## src/rtl/led_scan_ctrl_if.sv

```systemverilog
// Bus between the frame-load logic (master) and the LED column-scan engine (slave).
// LED_DIM_EN adds the dim input.
interface led_scan_ctrl_if #(
    parameter int unsigned ROWS    = 8,
    parameter int unsigned COLS    = 8,
    parameter int unsigned DWELL_W = 8
);
    localparam int unsigned IDX_W = $clog2(COLS);

    logic                 en;
    logic [DWELL_W-1:0]   dwell;
    logic [ROWS*COLS-1:0] fb_in;
    logic                 fb_load;
    logic                 pend_full;
    logic [COLS-1:0]      col_out;
    logic [ROWS-1:0]      row_out;
    logic [IDX_W-1:0]     col_idx;
    logic                 frame_start;
`ifdef LED_DIM_EN
    logic [DWELL_W-1:0]   dim;

    modport master (
        output en, dwell, fb_in, fb_load, dim,
        input  pend_full, col_out, row_out, col_idx, frame_start
    );
    modport slave (
        input  en, dwell, fb_in, fb_load, dim,
        output pend_full, col_out, row_out, col_idx, frame_start
    );
`else
    modport master (
        output en, dwell, fb_in, fb_load,
        input  pend_full, col_out, row_out, col_idx, frame_start
    );
    modport slave (
        input  en, dwell, fb_in, fb_load,
        output pend_full, col_out, row_out, col_idx, frame_start
    );
`endif
endinterface

```

## src/rtl/led_scan_ctrl.sv

```systemverilog
// Double-buffered LED matrix column-scan engine with dwell time and blanking gap.
// Define LED_DIM_EN to add per-column dimming via the dim input.
module led_scan_ctrl #(
    parameter int unsigned ROWS         = 8,
    parameter int unsigned COLS         = 8,
    parameter int unsigned DWELL_W      = 8,
    parameter int unsigned BLANK_CYCLES = 2
) (
    input logic            clk,
    input logic            rst,
    led_scan_ctrl_if.slave bus
);
    localparam int unsigned IDX_W = $clog2(COLS);
    localparam int unsigned BLK_W = $clog2(BLANK_CYCLES + 1);
    localparam int unsigned CNT_W = (DWELL_W > BLK_W) ? DWELL_W : BLK_W;

    typedef enum logic [1:0] {StIdle, StBlank, StDrive} state_e;

    state_e               state_q, state_d;
    logic [CNT_W-1:0]     cnt_q, cnt_d;
    logic [CNT_W-1:0]     len_q, len_d;
    logic [IDX_W-1:0]     idx_q, idx_d;
    logic [ROWS*COLS-1:0] active_q, active_d;
    logic [ROWS*COLS-1:0] pending_q, pending_d;
    logic                 pend_q, pend_d;
    logic [COLS-1:0]      col_q, col_d;
    logic [ROWS-1:0]      row_q, row_d;
    logic                 start_q, start_d;
    logic                 drive_last, drive_entry, swap;
`ifdef LED_DIM_EN
    logic [CNT_W-1:0]     dim_q, dim_d;
`endif

    always_ff @(posedge clk) begin
        if (rst) begin
            state_q   <= StIdle;
            cnt_q     <= '0;
            len_q     <= '0;
            idx_q     <= '0;
            active_q  <= '0;
            pending_q <= '0;
            pend_q    <= 1'b0;
            col_q     <= '0;
            row_q     <= '0;
            start_q   <= 1'b0;
`ifdef LED_DIM_EN
            dim_q     <= '0;
`endif
        end else begin
            state_q   <= state_d;
            cnt_q     <= cnt_d;
            len_q     <= len_d;
            idx_q     <= idx_d;
            active_q  <= active_d;
            pending_q <= pending_d;
            pend_q    <= pend_d;
            col_q     <= col_d;
            row_q     <= row_d;
            start_q   <= start_d;
`ifdef LED_DIM_EN
            dim_q     <= dim_d;
`endif
        end
    end

    // cnt_q counts cycles within the current BLANK or DRIVE stretch
    always_comb begin
        state_d     = state_q;
        cnt_d       = cnt_q;
        len_d       = len_q;
        idx_d       = idx_q;
        drive_entry = 1'b0;
        drive_last  = (state_q == StDrive) && (cnt_q == len_q - 1'b1);
        if (!bus.en) begin
            state_d = StIdle;
            cnt_d   = '0;
            idx_d   = '0;
        end else begin
            unique case (state_q)
                StIdle: begin
                    cnt_d = '0;
                    idx_d = '0;
                    if (BLANK_CYCLES == 0) begin
                        state_d     = StDrive;
                        drive_entry = 1'b1;
                    end else begin
                        state_d = StBlank;
                    end
                end
                StBlank: begin
                    if (cnt_q == CNT_W'(BLANK_CYCLES - 1)) begin
                        state_d     = StDrive;
                        cnt_d       = '0;
                        drive_entry = 1'b1;
                    end else begin
                        cnt_d = cnt_q + 1'b1;
                    end
                end
                StDrive: begin
                    if (drive_last) begin
                        cnt_d = '0;
                        idx_d = (idx_q == IDX_W'(COLS - 1)) ? '0 : idx_q + 1'b1;
                        if (BLANK_CYCLES == 0) begin
                            drive_entry = 1'b1;
                        end else begin
                            state_d = StBlank;
                        end
                    end else begin
                        cnt_d = cnt_q + 1'b1;
                    end
                end
                default: state_d = StIdle;
            endcase
        end
        if (drive_entry) begin
            len_d = (bus.dwell == '0) ? CNT_W'(1) : CNT_W'(bus.dwell);
        end
    end

    // Swap only at the end of a completed frame; a same-cycle load becomes the new pending
    always_comb begin
        swap      = bus.en && drive_last && (idx_q == IDX_W'(COLS - 1)) && pend_q;
        active_d  = swap ? pending_q : active_q;
        pending_d = bus.fb_load ? bus.fb_in : pending_q;
        pend_d    = bus.fb_load | (pend_q & ~swap);
`ifdef LED_DIM_EN
        dim_d     = drive_entry ? CNT_W'(bus.dim) : dim_q;
`endif
    end

    always_comb begin
        col_d   = '0;
        row_d   = '0;
        start_d = 1'b0;
        if (state_d == StDrive) begin
            col_d   = COLS'(1) << idx_d;
            row_d   = active_d[idx_d*ROWS +: ROWS];
            start_d = drive_entry && (idx_d == '0);
`ifdef LED_DIM_EN
            if (cnt_d >= dim_d) begin
                row_d = '0;
            end
`endif
        end
    end

    assign bus.pend_full   = pend_q;
    assign bus.col_out     = col_q;
    assign bus.row_out     = row_q;
    assign bus.col_idx     = idx_q;
    assign bus.frame_start = start_q;
endmodule

```

## src/flat_wrapper.sv

```systemverilog
// flat-port wrapper written by rule: the top's interface ports become plain ports
module led_scan_ctrl_flat 
#(
    parameter int unsigned ROWS         = 8,
    parameter int unsigned COLS         = 8,
    parameter int unsigned DWELL_W      = 8,
    parameter int unsigned BLANK_CYCLES = 2
)
  (clk, rst, bus_en, bus_dwell, bus_fb_in, bus_fb_load, bus_pend_full, bus_col_out, bus_row_out, bus_col_idx, bus_frame_start);
  led_scan_ctrl_if #(.ROWS(ROWS), .COLS(COLS), .DWELL_W(DWELL_W)) bus_i ();
  input logic clk;
  input logic rst;
  input wire logic [$bits(bus_i.en)-1:0] bus_en;
  input wire logic [$bits(bus_i.dwell)-1:0] bus_dwell;
  input wire logic [$bits(bus_i.fb_in)-1:0] bus_fb_in;
  input wire logic [$bits(bus_i.fb_load)-1:0] bus_fb_load;
  output wire logic [$bits(bus_i.pend_full)-1:0] bus_pend_full;
  output wire logic [$bits(bus_i.col_out)-1:0] bus_col_out;
  output wire logic [$bits(bus_i.row_out)-1:0] bus_row_out;
  output wire logic [$bits(bus_i.col_idx)-1:0] bus_col_idx;
  output wire logic [$bits(bus_i.frame_start)-1:0] bus_frame_start;
  assign bus_i.en = bus_en;
  assign bus_i.dwell = bus_dwell;
  assign bus_i.fb_in = bus_fb_in;
  assign bus_i.fb_load = bus_fb_load;
  assign bus_pend_full = bus_i.pend_full;
  assign bus_col_out = bus_i.col_out;
  assign bus_row_out = bus_i.row_out;
  assign bus_col_idx = bus_i.col_idx;
  assign bus_frame_start = bus_i.frame_start;
  led_scan_ctrl #(.ROWS(ROWS), .COLS(COLS), .DWELL_W(DWELL_W), .BLANK_CYCLES(BLANK_CYCLES)) u_core (.clk(clk), .rst(rst), .bus(bus_i));
endmodule
```

## config.mk

```make
export PLATFORM = ihp-sg13g2
export DESIGN_NAME = led_scan_ctrl_flat
export DESIGN_NICKNAME = d
export VERILOG_FILES = /design/src/rtl/led_scan_ctrl_if.sv /design/src/rtl/led_scan_ctrl.sv /design/src/flat_wrapper.sv
export SDC_FILE = /design/constraint.sdc
export NUM_CORES = 1
export LEC_CHECK = 0
export ABC_AREA = 1
export BUFFER_PORTS_ARGS = -buffer_cell sg13g2_buf_2
export CAP_MARGIN = 15
export CORE_ASPECT_RATIO = 1.2
export CORE_MARGIN = 25
export CORE_UTILIZATION = 30
export CTS_CLUSTER_SIZE = 4
export DETAILED_ROUTE_END_ITERATION = 6
export GPL_ROUTABILITY_DRIVEN = 0
export PLACE_DENSITY_LB_ADDON = 0.08
export SETUP_SLACK_MARGIN = 0.4
export SLEW_MARGIN = 20
export SYNTH_ARGS = -nofsm -noshare
export SYNTH_HDL_FRONTEND = slang
export SYNTH_SLANG_ARGS = --single-unit
```

## constraint.sdc

```tcl
create_clock -name clk -period 2.87 [get_ports clk]
set_clock_uncertainty 0.05 [all_clocks]
set_input_delay 0.287 -clock clk [delete_from_list [all_inputs] [get_ports clk]]
set_output_delay 0.287 -clock clk [all_outputs]
set_load 0.02 [all_outputs]
```

# Yosys cells after proc, flatten, opt, wreduce, memory -nomap -nowiden
# Index checks and enable logic that the tools add are counted.
# word_totals
romBits,0
register_bits,167
ram_bits,0
mem_count,0
input_bits,76
latch_bits,0
# op_classes
mux,16
div,0
n_lt_le_gt_ge,0
multipliers,0
n_bitwise,5
n_shift,2
n_addsub,3
reduce_logical,11
eq_ne,6
# ops
operator,count
64-bit 2-to-1 mux,1
64-bit by 7-bit variable part select with 8-bit output,1
8-bit 2-to-1 mux,3
8-bit case mux with 3 select lines,1
3-bit 2-to-1 mux,3
8-bit by 1-bit adder with 8-bit output (second input constant),1
8-bit by 1-bit equality test with 1-bit output (second input constant),1
8-bit equality test,1
8-bit zero test,1
1-bit by 3-bit << shifter with 8-bit output (first input constant),1
8-bit by 1-bit subtractor with 8-bit output (second input constant),1
2-bit 2-to-1 mux,3
2-bit case mux with 3 select lines,1
3-bit case mux with 2 select lines,1
1-bit logical AND,5
2-bit equality test (second input constant),2
2-bit OR reduction,2
3-bit by 1-bit adder with 3-bit output (second input constant),1
3-bit equality test (second input constant),1
3-bit zero test,1
1-bit 2-to-1 mux,3
1-bit inverter,3
3-bit nonzero test,1
2-bit by 1-bit equality test with 1-bit output (second input constant),1
other kinds (3),3

# Longest topological paths before layout
# Gate-level depths: netlist (run 1).
# logic_depth
depth_word,9
depth_mapped,22

# Worst setup path before layout (run 1)
# OpenSTA, ideal clock, no wires.
# synth_timing
path_type,reg2reg
from,register u_core.len_q[0]
to,"register u_core.row_q[2], in the netlist u_core.bus.row_out[2]"
path_stages_with_launch,20
arrival_time_ns,1.737
period_less_slack_ns,1.904
path_slack_ns,0.966
t_required_ns,2.702
n_path_buf,4
path_cell_list,dfrbpq_1 nor2_2 nand3_1 nor2_2 nand2_1 nand2_1 xnor2_1 nor2_1 nand4_1 nor3_2 buf_8 nand3_1 buf_8 buf_16 buf_16 a21oi_2 nor2_1 nor2_1 nand2_1 nor2b_1
# synth_via
elab_chain_cells,9
# synth_rtl
element,line,text
"start, declared",led_scan_ctrl.sv:21,"logic [CNT_W-1:0] len_q, len_d;"
"start signal, assigned",led_scan_ctrl.sv:52,len_q <= len_d;
8-bit by 1-bit subtractor with 8-bit output *,led_scan_ctrl.sv:73,drive_last = (state_q == StDrive) && (cnt_q == len_q - 1'b1);
8-bit equality test *,led_scan_ctrl.sv:73,
1-bit logical AND *,led_scan_ctrl.sv:73,
"parallel branches: the longest is 6 deep, another holds 64-bit by 7-bit variable part select with 8-bit output",--,
"end signal, assigned",led_scan_ctrl.sv:58,row_q <= row_d;
"end, declared",led_scan_ctrl.sv:27,"logic [ROWS-1:0] row_q, row_d;"
# Every way passes the cells marked *.
# A chain may end at the register's enable or synchronous reset.

# Worst setup path in the final report (run 1)
# layout_timing
from,register u_core.len_q[1]
to,"register u_core.row_q[2], in the netlist u_core.bus.row_out[2]"
# The elaborated chain is that of the path after synthesis.

==> impl_results.md, run 1 <==
- Post-route DRC: 0
- Crit end category: flip-flop
- Synth Cell Area: 15,000 um2
- Routed length on Metal3: 15.0 mm
- CP max stage delay: 200 ps
- Cell Count, Final, Fillers Out: 1,313
- Clk buf depth: 3
- Min-delay worst type: input port to flip-flop
- # diodes: 0
- First-pass GRT wire length: 49.5 mm
- NumNets Final: 1,384
- Setup TNS Final: 0 ps
- Initial antenna violation count: 0
- Worst EP required: 3070 ps
- Drt initial violations: 308
- Commonest non-fill, non-tap cell in the layout: tiehi
- CTS tree: built
- Placed cells: 1,238
- Worst path bufs/invs: 3
- Initial DRT Pass Iterations: 4
- Post-synthesis cell count: 949
- Final hold violations: 0
- Area Overhead vs Synth: 26.1%
- Most frequent cells in the layout: tiehi, dfrbpq_1, nor2_1, buf_2, inv_1
- Ys Warns: 1
- Worst path arrival time: 2480 ps
- Core Area: 49,100 um2
- Status: finished with violations
- Global Route Usage Sum: 0.0591
- CTS clk-pin slew, worst paths: 30 ps
- Crit-path max FO: 7
- Die ar.: 74,800 um2
- Maximum VDD drop: 5140 uV
- Initial Util: 0.305
- Yosys reg bits: 167
- HPWL after DPL: 25.8 mm
- Synth top area cells: dfrbpq_1, nor2_1, o21ai_1, a21oi_1, nand2_1
- Worst-Margin Slew: 345 ps
- Total gr overflow: 0
- Hold Path Sink: u_core.pending_q[14]
- WS Path Type: flip-flop to flip-flop
- Fraction of layout cells with a size suffix above 1: 0.158
- Failing checks: max-fanout violations
- Final min period: 2280 ps
- Slew HR: 0.862
- HP Start: bus_fb_in[14]
- Reg2reg setup slack: 590 ps
- DR WL Metal4: 188 um
- Final WL: 32.7 mm
- Clock insertion delay at the later pin of the skew report: 380 ps
- Mean area per synthesized cell: 15.8 um2
- Vias in the first global route: 7,140
- Ports: 97
- Top FF cell, synth: dfrbpq_1
- Max-fanout violation count: 1
- Via count: 6,697
- WP depth: 19
- Die Ht: 295 um
- Placement Rows: 64
- Wire per inst: 24.9 um
- Pin count of the biggest net entering global routing: 17
- Max-cap violations: 0
- Final period utilization: 0.793
- Vias per cell: 5.10
- PD cells: 311 nW/um2
- Total CTS buffers: 49
- Seq/Total Area, Yosys: 0.547
- Final Max Tran Viols: 0
- Hold slack: 33.4 ps
- Fmax: 0.439 GHz
- Unique masters post-synth: 31
- Die Wd: 254 um
- Clk sinks: 167
- Cells along the critical path: nor2_2 -> nand3_1 -> nand3_1 -> nand2_1 -> nor2_1 -> nand2_1 -> nor2_2 -> nand4_1 -> nor3_2 -> nand3_1 -> buf_8 -> buf_2 -> buf_4 -> nand2b_1 -> nand3_1 -> nand2_1 -> nor2_1 -> nand2_1 -> nor2b_1
- Tap Count: 0
- Clock Tree Root: buf_8
- Worst r2r dst: u_core.bus.row_out[2]
- Final setup viols: 0
- Slowest cell on crit path: dfrbpq_2
- Hold path cells: 3
- Metal2 WL: 17.5 mm
- P_leak: 1.97 uW
- Port bufs: 96
- Top cell type's share of synthesized area: 0.547
- Startpoint types: flip-flop
- Worst R2R Path Depth: 19
- Post-route ant nets: 0
- R2r startpoint: u_core.len_q[1]
- Area leader, netlist: dfrbpq_1
- Top Metal Used: Metal4
- Cell family with most CP delay: simple AND/OR/NAND/NOR gates
- Unrepaired setup endpoints after global routing: true
- H-tree levels: 5
[stage by stage]
stage	total power [uW]	utilization	setup WS (ps)	area [um2]
after CTS	5920	0.379	407	18600
after global routing	6060	0.384	370	18900
after floorplan	3370	-	966	16200
final	5870	0.384	594	18900
after global placement	3450	0.347	426	17000
after detailed placement	3450	0.347	393	17000
[final cells by class]
cell class	count	area [um2]
inverters	98	541
clock buffers	49	1500
tie cells	167	1210
repair buffers	202	1810
flip-flops and latches	167	8180
fillers	3193	30300
clock inverters	7	38.1
multi-input cells	623	5580
[how the worst max path moves through the flow]
stage	from	end	slack, ps
after floorplan	u_core.len_q[0]	u_core.bus.row_out[2]	970
after global placement	u_core.len_q[1]	u_core.bus.row_out[3]	430
after detailed placement	u_core.len_q[1]	u_core.bus.row_out[3]	390
after CTS	u_core.len_q[1]	u_core.bus.row_out[7]	410
after global routing	u_core.len_q[1]	u_core.bus.row_out[2]	370
final	u_core.len_q[1]	u_core.bus.row_out[2]	590
[synth_stat cells (8+ instances only)]
cell / count
buf_1: 38
nor2_1: 131
a21oi_1: 86
o21ai_1: 88
dfrbpq_1: 167
buf_2: 8
nor2b_1: 19
and3_1: 31
nand3_1: 45
inv_1: 95
nand2_1: 100
buf_8: 9
nand4_1: 34
a21oi_2: 10
nand2b_1: 47
[cells by family (layout without fill, tap and decap cells)]
kind of cell              Yosys count  in the layout  synth area share
DFF                               167            167             0.547
and+or+nand+nor                   432            432             0.248
other                               1            167          0.000485
buffers and inverters             158            356            0.0824
xor gates and xnor gates            6              6           0.00582
AOI/OAI and AO/OA                 185            185             0.116
[worst reg2reg max path: stages, from the launching register on]
cell and delay (ps):
dfrbpq_2 200, nor2_2 100, nand3_1 180, nand3_1 70, nand2_1 60, nor2_1 70
nand2_1 70, nor2_2 80, nand4_1 170, nor3_2 140, nand3_1 160, buf_8 140
buf_2 100, buf_4 100, nand2b_1 60, nand3_1 170, nand2_1 70, nor2_1 40
nand2_1 40, nor2b_1 90
[state kept, by name (all words and copies together), names as in the netlist, 2 cells and up]
name                flops
u_core.pending_q       64
u_core.bus.row_out      8
u_core.active_q        64
u_core.len_q            8
u_core.state_q          2
u_core.bus.col_out      8
u_core.cnt_q            8
u_core.bus.col_idx      3
[layer usage]
metal / track usage / vias up
Metal1: - / 3791
Metal2: 0.142 / 2870
Metal3: 0.0985 / 36
Metal4: 0 / 0
Metal5: 0 / -
[power breakdown]
part,total (uW),internal [uW],switching [uW]
clock,2450,1660,785
combinational,193,61.9,131
sequential,3230,3220,13.0
total,5870,4940,929
[repair_timing]
item,CTS,global route
setup buffers,0,18
setup endpoints to repair,2,12
pin swaps,0,23
hold buffers,1,0
hold endpoints to repair,1,0
resized for setup,1,31
Power figures use the tool's default switching activity.
==> inputs of run 2 (changes only) <==
clock period = 1.9 ns   (was 2.87 ns; I/O delays follow)
==> run 2 against run 1 <==
  * Critical path depth rose by 4
  * Register-to-register slack got worse by 920 ps
  * Core utilization rose by 6.9 points
  * Total power rose by 53%
  * Sequential cell count did not move
  * Maximum frequency rose by 2.2%
  * Setup slack got worse by 920 ps
  * The flow finishes with violations (max-fanout violations, negative setup slack)
==> impl_results.md, run 2 (synthesis gave the netlist of run 1 again) <==
- # diodes: 0 (unchanged)
- Worst R2R Path Depth: 23 (+4)
- Unrepaired setup endpoints after global routing: true
- Final period utilization: 1.17 (+0.379)
- WS Path Type: flip-flop to flip-flop
- Routed length on Metal3: 15.3 mm (+1.5%)
- Final WL: 34.7 mm (+6.0%)
- Placement Rows: 64 (unchanged)
- Final setup viols: 78 (+78)
- Commonest non-fill, non-tap cell in the layout: buf_1
- Vias in the first global route: 8,188 (+15%)
- P_leak: 1.82 uW (-7.9%)
- CP startpoint: u_core.len_q[0]
- Pin count of the biggest net entering global routing: 17 (unchanged)
- Area Overhead vs Synth: 48.8%
- Drt initial violations: 242 (-21%)
- Maximum VDD drop: 5570 uV (+8.5%)
- Total power: 8980 uW (+53%)
- Fillers: 3,019 (-5.4%)
- Initial antenna violation count: 0 (unchanged)
- R2r startpoint: u_core.len_q[0]
- Tap Count: 0 (unchanged)
- Ports: 97 (unchanged)
- Top Registers: u_core.active_q: 64 flops, u_core.pending_q: 64 flops
- CP max stage delay: 190 ps (about the same)
- Final setup margin: -327 ps (-921 ps)
- NumNets Final: 1,639 (+18%)
- Initial Util: 0.305 (unchanged)
- Reg2reg setup slack: -330 ps (-920 ps)
- Slew HR: 0.877 (+0.0149)
- Die Ht: 295 um (unchanged)
- Post-route ant nets: 0 (unchanged)
- Top Metal Used: Metal4
- Min-delay worst type: input port to flip-flop
- Final Max Tran Viols: 0 (unchanged)
- Post-route DRC: 0 (unchanged)
- Startpoint types: flip-flop
- Crit-path max FO: 8 (+1)
- Combinational share of power: 0.044 (+0.011)
- Most frequent cells in the layout: buf_1, tiehi, dfrbpq_1, buf_2, nor2_1
- HPWL after DPL: 26.7 mm (+3.3%)
- Clk sinks: 167 (unchanged)
- Sw Share: 0.159 (+0.000925)
- Max-fanout violation count: 1 (unchanged)
- P_int: 7550 uW (+53%)
- Global Route Usage Sum: 0.0628 (+0.00376)
- Port bufs: 96 (unchanged)
- Crit end category: flip-flop
- Worst-Margin Slew: 308 ps (-37.3 ps)
- Final hold violations: 0 (unchanged)
- Cells along the critical path: nor2_2 -> nand3_1 -> buf_4 -> nor2_2 -> nand3_1 -> nand2_1 -> nand2_1 -> nand2_2 -> nand4_1 -> buf_2 -> nor3_2 -> nand3_1 -> buf_8 -> buf_8 -> buf_16 -> buf_16 -> buf_1 -> nand2b_1 -> nand3_1 -> nor2b_1 -> nand2_1 -> nand2_1 -> nor2b_1
- Final min period: 2230 ps (-48.9 ps)
- Worst path arrival time: 2430 ps (-50 ps)
- Hold Path Sink: u_core.bus.col_idx[0]
- H-tree levels: 5 (unchanged)
- Metal2 WL: 19.0 mm (+8.7%)
- Total gr overflow: 0 (unchanged)
- CTS tree: built
- Failing checks: max-fanout violations, negative setup slack
- CTS clk-pin slew, worst paths: 30 ps (about the same)
- Vias per cell: 4.83 (-5.2%)
- HP Start: bus_en
- Switching pwr: 1430 uW (+54%)
- Fraction of layout cells with a size suffix above 1: 0.191 (+0.0337)
- Area occupied by multi-input gates: 5780 um2 (+3.6%)
- Clock Tree Root: buf_8
- Layout Utilization: 0.453 (+0.0694)
- Wire per inst: 22.1 um (-11%)
- Total CTS buffers: 49 (unchanged)
- Max-cap violations: 0 (unchanged)
- Die Wd: 254 um (unchanged)
- Initial DRT Pass Iterations: 4 (unchanged)
- PD cells: 403 nW/um2 (+30%)
- Clock insertion delay at the later pin of the skew report: 370 ps (about the same)
- Core Area: 49,100 um2 (unchanged)
- DR WL Metal4: 407 um (+120%)
- Via count: 7,579 (+13%)
- Die ar.: 74,800 um2 (unchanged)
- Worst r2r dst: u_core.bus.row_out[0]
- Fmax: 0.449 GHz (+2.2%)
- Slowest cell on crit path: dfrbpq_2
- First-pass GRT wire length: 53.6 mm (+8.3%)
- Sequential Power Share: 0.544 (-0.006)
- Sequential Area: 8180 um2 (about the same)
- Power share of the clock group: 0.413 (-0.004)
- Status: finished with violations
- Clk buf depth: 3 (unchanged)
- Hold path cells: 4 (+1)
- Worst EP required: 2100 ps (-970 ps)
[run 2: worst max path at each step]
| stage | to | depth (start not counted) |
|---|---|---|
| after floorplan | u_core.bus.row_out[2] | 19 |
| after global placement | u_core.bus.row_out[6] | 18 |
| after detailed placement | u_core.bus.row_out[3] | 20 |
| after CTS | u_core.bus.row_out[6] | 18 |
| after global routing | u_core.bus.row_out[7] | 23 |
| final | u_core.bus.row_out[0] | 23 |
[run 2: final cells by class]
class / instances / area share
Sequential cell: 167 / 0.367
Inverter: 98 / 0.0245
Clock buffer: 49 / 0.0675
Timing Repair Buffer: 457 / 0.225
Multi-Input combinational cell: 623 / 0.260
Tie cell: 167 / 0.0544
Clock inverter: 7 / 0.00171
[run 2: worst max-delay path, delay by kind of cell, from the launching register on]
kind / cells / cell delay (ps)
simple gates: 16 / 1210
flops: 1 / 190
buf+inv: 7 / 660
[run 2: through the flow]
step                      hold slack, ps  TNS, ps  worst slack [ps]  instances  area [um2]
final                               91.4    -9810              -327       1568       22300
after CTS                           5.26    -8120              -304       1557       22100
after floorplan                      219    -23.3             -4.11       1115       16200
after global routing                62.9   -22940              -521       1568       22300
after detailed placement             236   -10550              -424       1391       18400
after global placement               237    -6060              -344       1390       18400
[run 2: routing by layer]
layer / track usage / vias to the layer above
Metal3: 0.101 / 42
Metal2: 0.156 / 3230
Metal1: - / 4307
Metal5: 0 / -
Metal4: 0.000880 / 0
[run 2: power groups by stage]
stage / Combinational [uW] / Clock (uW) / Sequential, uW
floorplan: 169 / 0 / 4920
global placement: 294 / 0 / 4920
detailed placement: 296 / 0 / 4920
CTS: 395 / 3790 / 4880
global route: 450 / 3950 / 4880
finish: 395 / 3710 / 4880
[run 2: timing repair]
| item | in CTS | in global routing |
|---|---|---|
| resized for setup | 95 | 25 |
| endpoints found under the hold margin | 73 | 0 |
| setup endpoints to repair | 97 | 99 |
| hold buffers | 74 | 0 |
| pin swaps | 25 | 17 |
| setup buffers | 36 | 11 |
==> inputs of run 3 (changes only) <==
CORE_ASPECT_RATIO = default   (was 1.2)
==> run 3 against run 2 <==
  * The run still ends with max-fanout violations, negative setup slack unresolved
  * Combinational power is 3% higher
  * Critical path depth shrank 1
  * Clock power hardly changed
  * Final cell count rose by 0.45%
  * Total power about the same
  * Critical path type unchanged
  * Largest cell class unchanged
  * Highest routed layer unchanged
==> impl_results.md, run 3 (synthesis gave the netlist of run 1 again) <==
- Pin count of the biggest net entering global routing: 17 (unchanged)
- NumNets Final: 1,646 (+0.43%)
- Port bufs: 96 (unchanged)
- Global Route Usage Sum: 0.0628 (about the same)
- CTS tree: built
- Initial DRT Pass Iterations: 4 (unchanged)
- Worst R2R Path Depth: 22 (-4.3%)
- Maximum VDD drop: 10,900 uV (+96%)
- Drt initial violations: 224 (-7.4%)
- Post-route ant nets: 0 (unchanged)
- Core Area: 48,800 um2 (-0.59%)
- Fillers: 2,974 (-1.5%)
- Critical Path End: u_core.bus.row_out[3]
- Fmax: 0.452 GHz (+0.70%)
- Crit-path max FO: 8 (unchanged)
- Fraction of layout cells with a size suffix above 1: 0.214 (+0.0226)
- Clk buf depth: 3 (unchanged)
- Vias in the first global route: 8,008 (-2.2%)
- HPWL after DPL: 27.1 mm (+1.4%)
- Clk sinks: 167 (unchanged)
- Final setup margin: -311 ps (+15.6 ps)
- Initial Util: 0.306 (+0.00181)
- Die Ht: 273 um (-7.2%)
- Total gr overflow: 0 (unchanged)
- Clock Tree Root: buf_8
- Area Overhead vs Synth: 51.4%
- Final hold violations: 0 (unchanged)
- Die ar.: 74,700 um2 (-0.12%)
- Max-fanout violation count: 1 (unchanged)
- P_leak: 1.78 uW (-1.9%)
- Min-delay worst type: input port to flip-flop
- Worst EP required: 2100 ps (about the same)
- CP startpoint: u_core.len_q[0]
- Unrepaired setup endpoints after global routing: true
- Via count: 7,587 (+0.11%)
- PD cells: 397 nW/um2 (-1.7%)
- Reg2reg setup slack: -310 ps (+20 ps)
- Tap Count: 0 (unchanged)
- Cell Count, Final, Fillers Out: 1,575 (+0.45%)
- Max-cap violations: 0 (unchanged)
- Worst-Margin Slew: 308 ps (-0.141 ps)
- Commonest non-fill, non-tap cell in the layout: buf_1
- R2r startpoint: u_core.len_q[0]
- Hold slack: 0.570 ps (-90.8 ps)
- Die Wd: 273 um (+7.7%)
- Placement Rows: 58 (-9.4%)
- Wire per inst: 22.3 um (+0.93%)
- Clock insertion delay at the later pin of the skew report: 380 ps (about the same)
- CTS clk-pin slew, worst paths: 30 ps (about the same)
- WS Path Type: flip-flop to flip-flop
- Slew HR: 0.877 (about the same)
- First-pass GRT wire length: 53.2 mm (-0.63%)
- Final Max Tran Viols: 0 (unchanged)
- H-tree levels: 5 (unchanged)
- Total CTS buffers: 49 (unchanged)
- Final period utilization: 1.16 (-0.00820)
- # diodes: 0 (unchanged)
- Final setup viols: 81 (+3.8%)
- Vias per cell: 4.82 (-0.34%)
- Status: finished with violations
- Worst path arrival time: 2410 ps (-20 ps)
- Top Registers: u_core.active_q: 64 flops, u_core.pending_q: 64 flops
- Crit end category: flip-flop
- Final WL: 35.1 mm (+1.4%)
- Post-route DRC: 0 (unchanged)
- Initial antenna violation count: 0 (unchanged)
- Ports: 97 (unchanged)
- Most frequent cells in the layout: buf_1, tiehi, dfrbpq_1, buf_2, inv_1
- Placed cells: 1,389 (-0.14%)
- Worst r2r dst: u_core.bus.row_out[3]
- Failing checks: max-fanout violations, negative setup slack
- Final min period: 2210 ps (-15.6 ps)
- Startpoint types: flip-flop
run 3: cell count changes in the layout (fill, tap and decap cells not counted), moves of 4 or more:
cell / previous run / this run
buf_2: 120 / 125
inv_1: 100 / 96
nor2_2: 34 / 50
buf_1: 222 / 216
nor2_1: 103 / 87
buf_8: 51 / 59
run 3: power by group:
part	internal (uW)	total [uW]	switching, uW
Sequential	4860	4880	18.5
Combinational	184	407	223
Clock	2510	3700	1190
Total	7560	8990	1430
run 3: repair_timing:
item	CTS	global route
pin swaps	29	25
gates resized for setup	132	51
hold buffers	73	0
endpoints found under the setup margin	98	99
hold endpoints to repair	72	0
setup buffers	38	19
run 3: worst min-delay path by stage:
stage | start | endpoint | slack, ps | cells after the start
floorplan | u_core.pending_q[0] | u_core.pending_q[0] | 220 | 2
global placement | u_core.pending_q[0] | u_core.pending_q[0] | 230 | 2
detailed placement | u_core.pending_q[35] | u_core.pending_q[35] | 240 | 2
CTS | bus_fb_in[56] | u_core.pending_q[56] | 3 | 3
global route | bus_fb_in[9] | u_core.pending_q[9] | 10 | 3
finish | bus_fb_in[56] | u_core.pending_q[56] | 0.6 | 3
run 3: stage by stage:
stage                     area (um2)  setup TNS, ps   util  power, uW  setup slack, ps
after floorplan                16200          -23.3      -       5090            -4.11
after global placement         18300          -7840  0.375       5220             -347
after detailed placement       18300         -11560  0.375       5230             -404
after CTS                      22300          -4400  0.456       9060             -232
after global routing           22700         -23670  0.464       9280             -522
final                          22700          -8470  0.464       8990             -311
run 3: per-layer routing:
metal | up-vias | routed length [um] | global-route usage
Metal5 | - | 0 | 0
Metal4 | 0 | 496 | 0.000174
Metal3 | 74 | 16300 | 0.107
Metal2 | 3195 | 18400 | 0.149
Metal1 | 4318 | - | -
run 3: critical path, stage by stage (launching register included):
cell and delay (ps):
dfrbpq_2 180, nor2_2 90, nand3_1 90, buf_4 100
nand2_1 40, nand2_1 70, xnor2_1 90, nand2_2 70
nor2_2 70, nand4_1 110, buf_2 110, nor3_2 110
nand3_1 100, buf_4 110, buf_16 90, buf_1 80
buf_8 80, nand2b_1 40, nand3_1 120, nor2b_1 120
nand2_1 40, nand2_1 60, nor2b_2 60
run 3: area by class of cell:
type | count | area (um2) | area share
Inverter | 98 | 575 | 0.0254
Multi-Input combinational cell | 623 | 5860 | 0.258
Clock buffer | 49 | 1500 | 0.0664
Clock inverter | 7 | 38.1 | 0.00168
Tie cell | 167 | 1210 | 0.0535
Sequential cell | 167 | 8180 | 0.361
Timing Repair Buffer | 464 | 5290 | 0.233
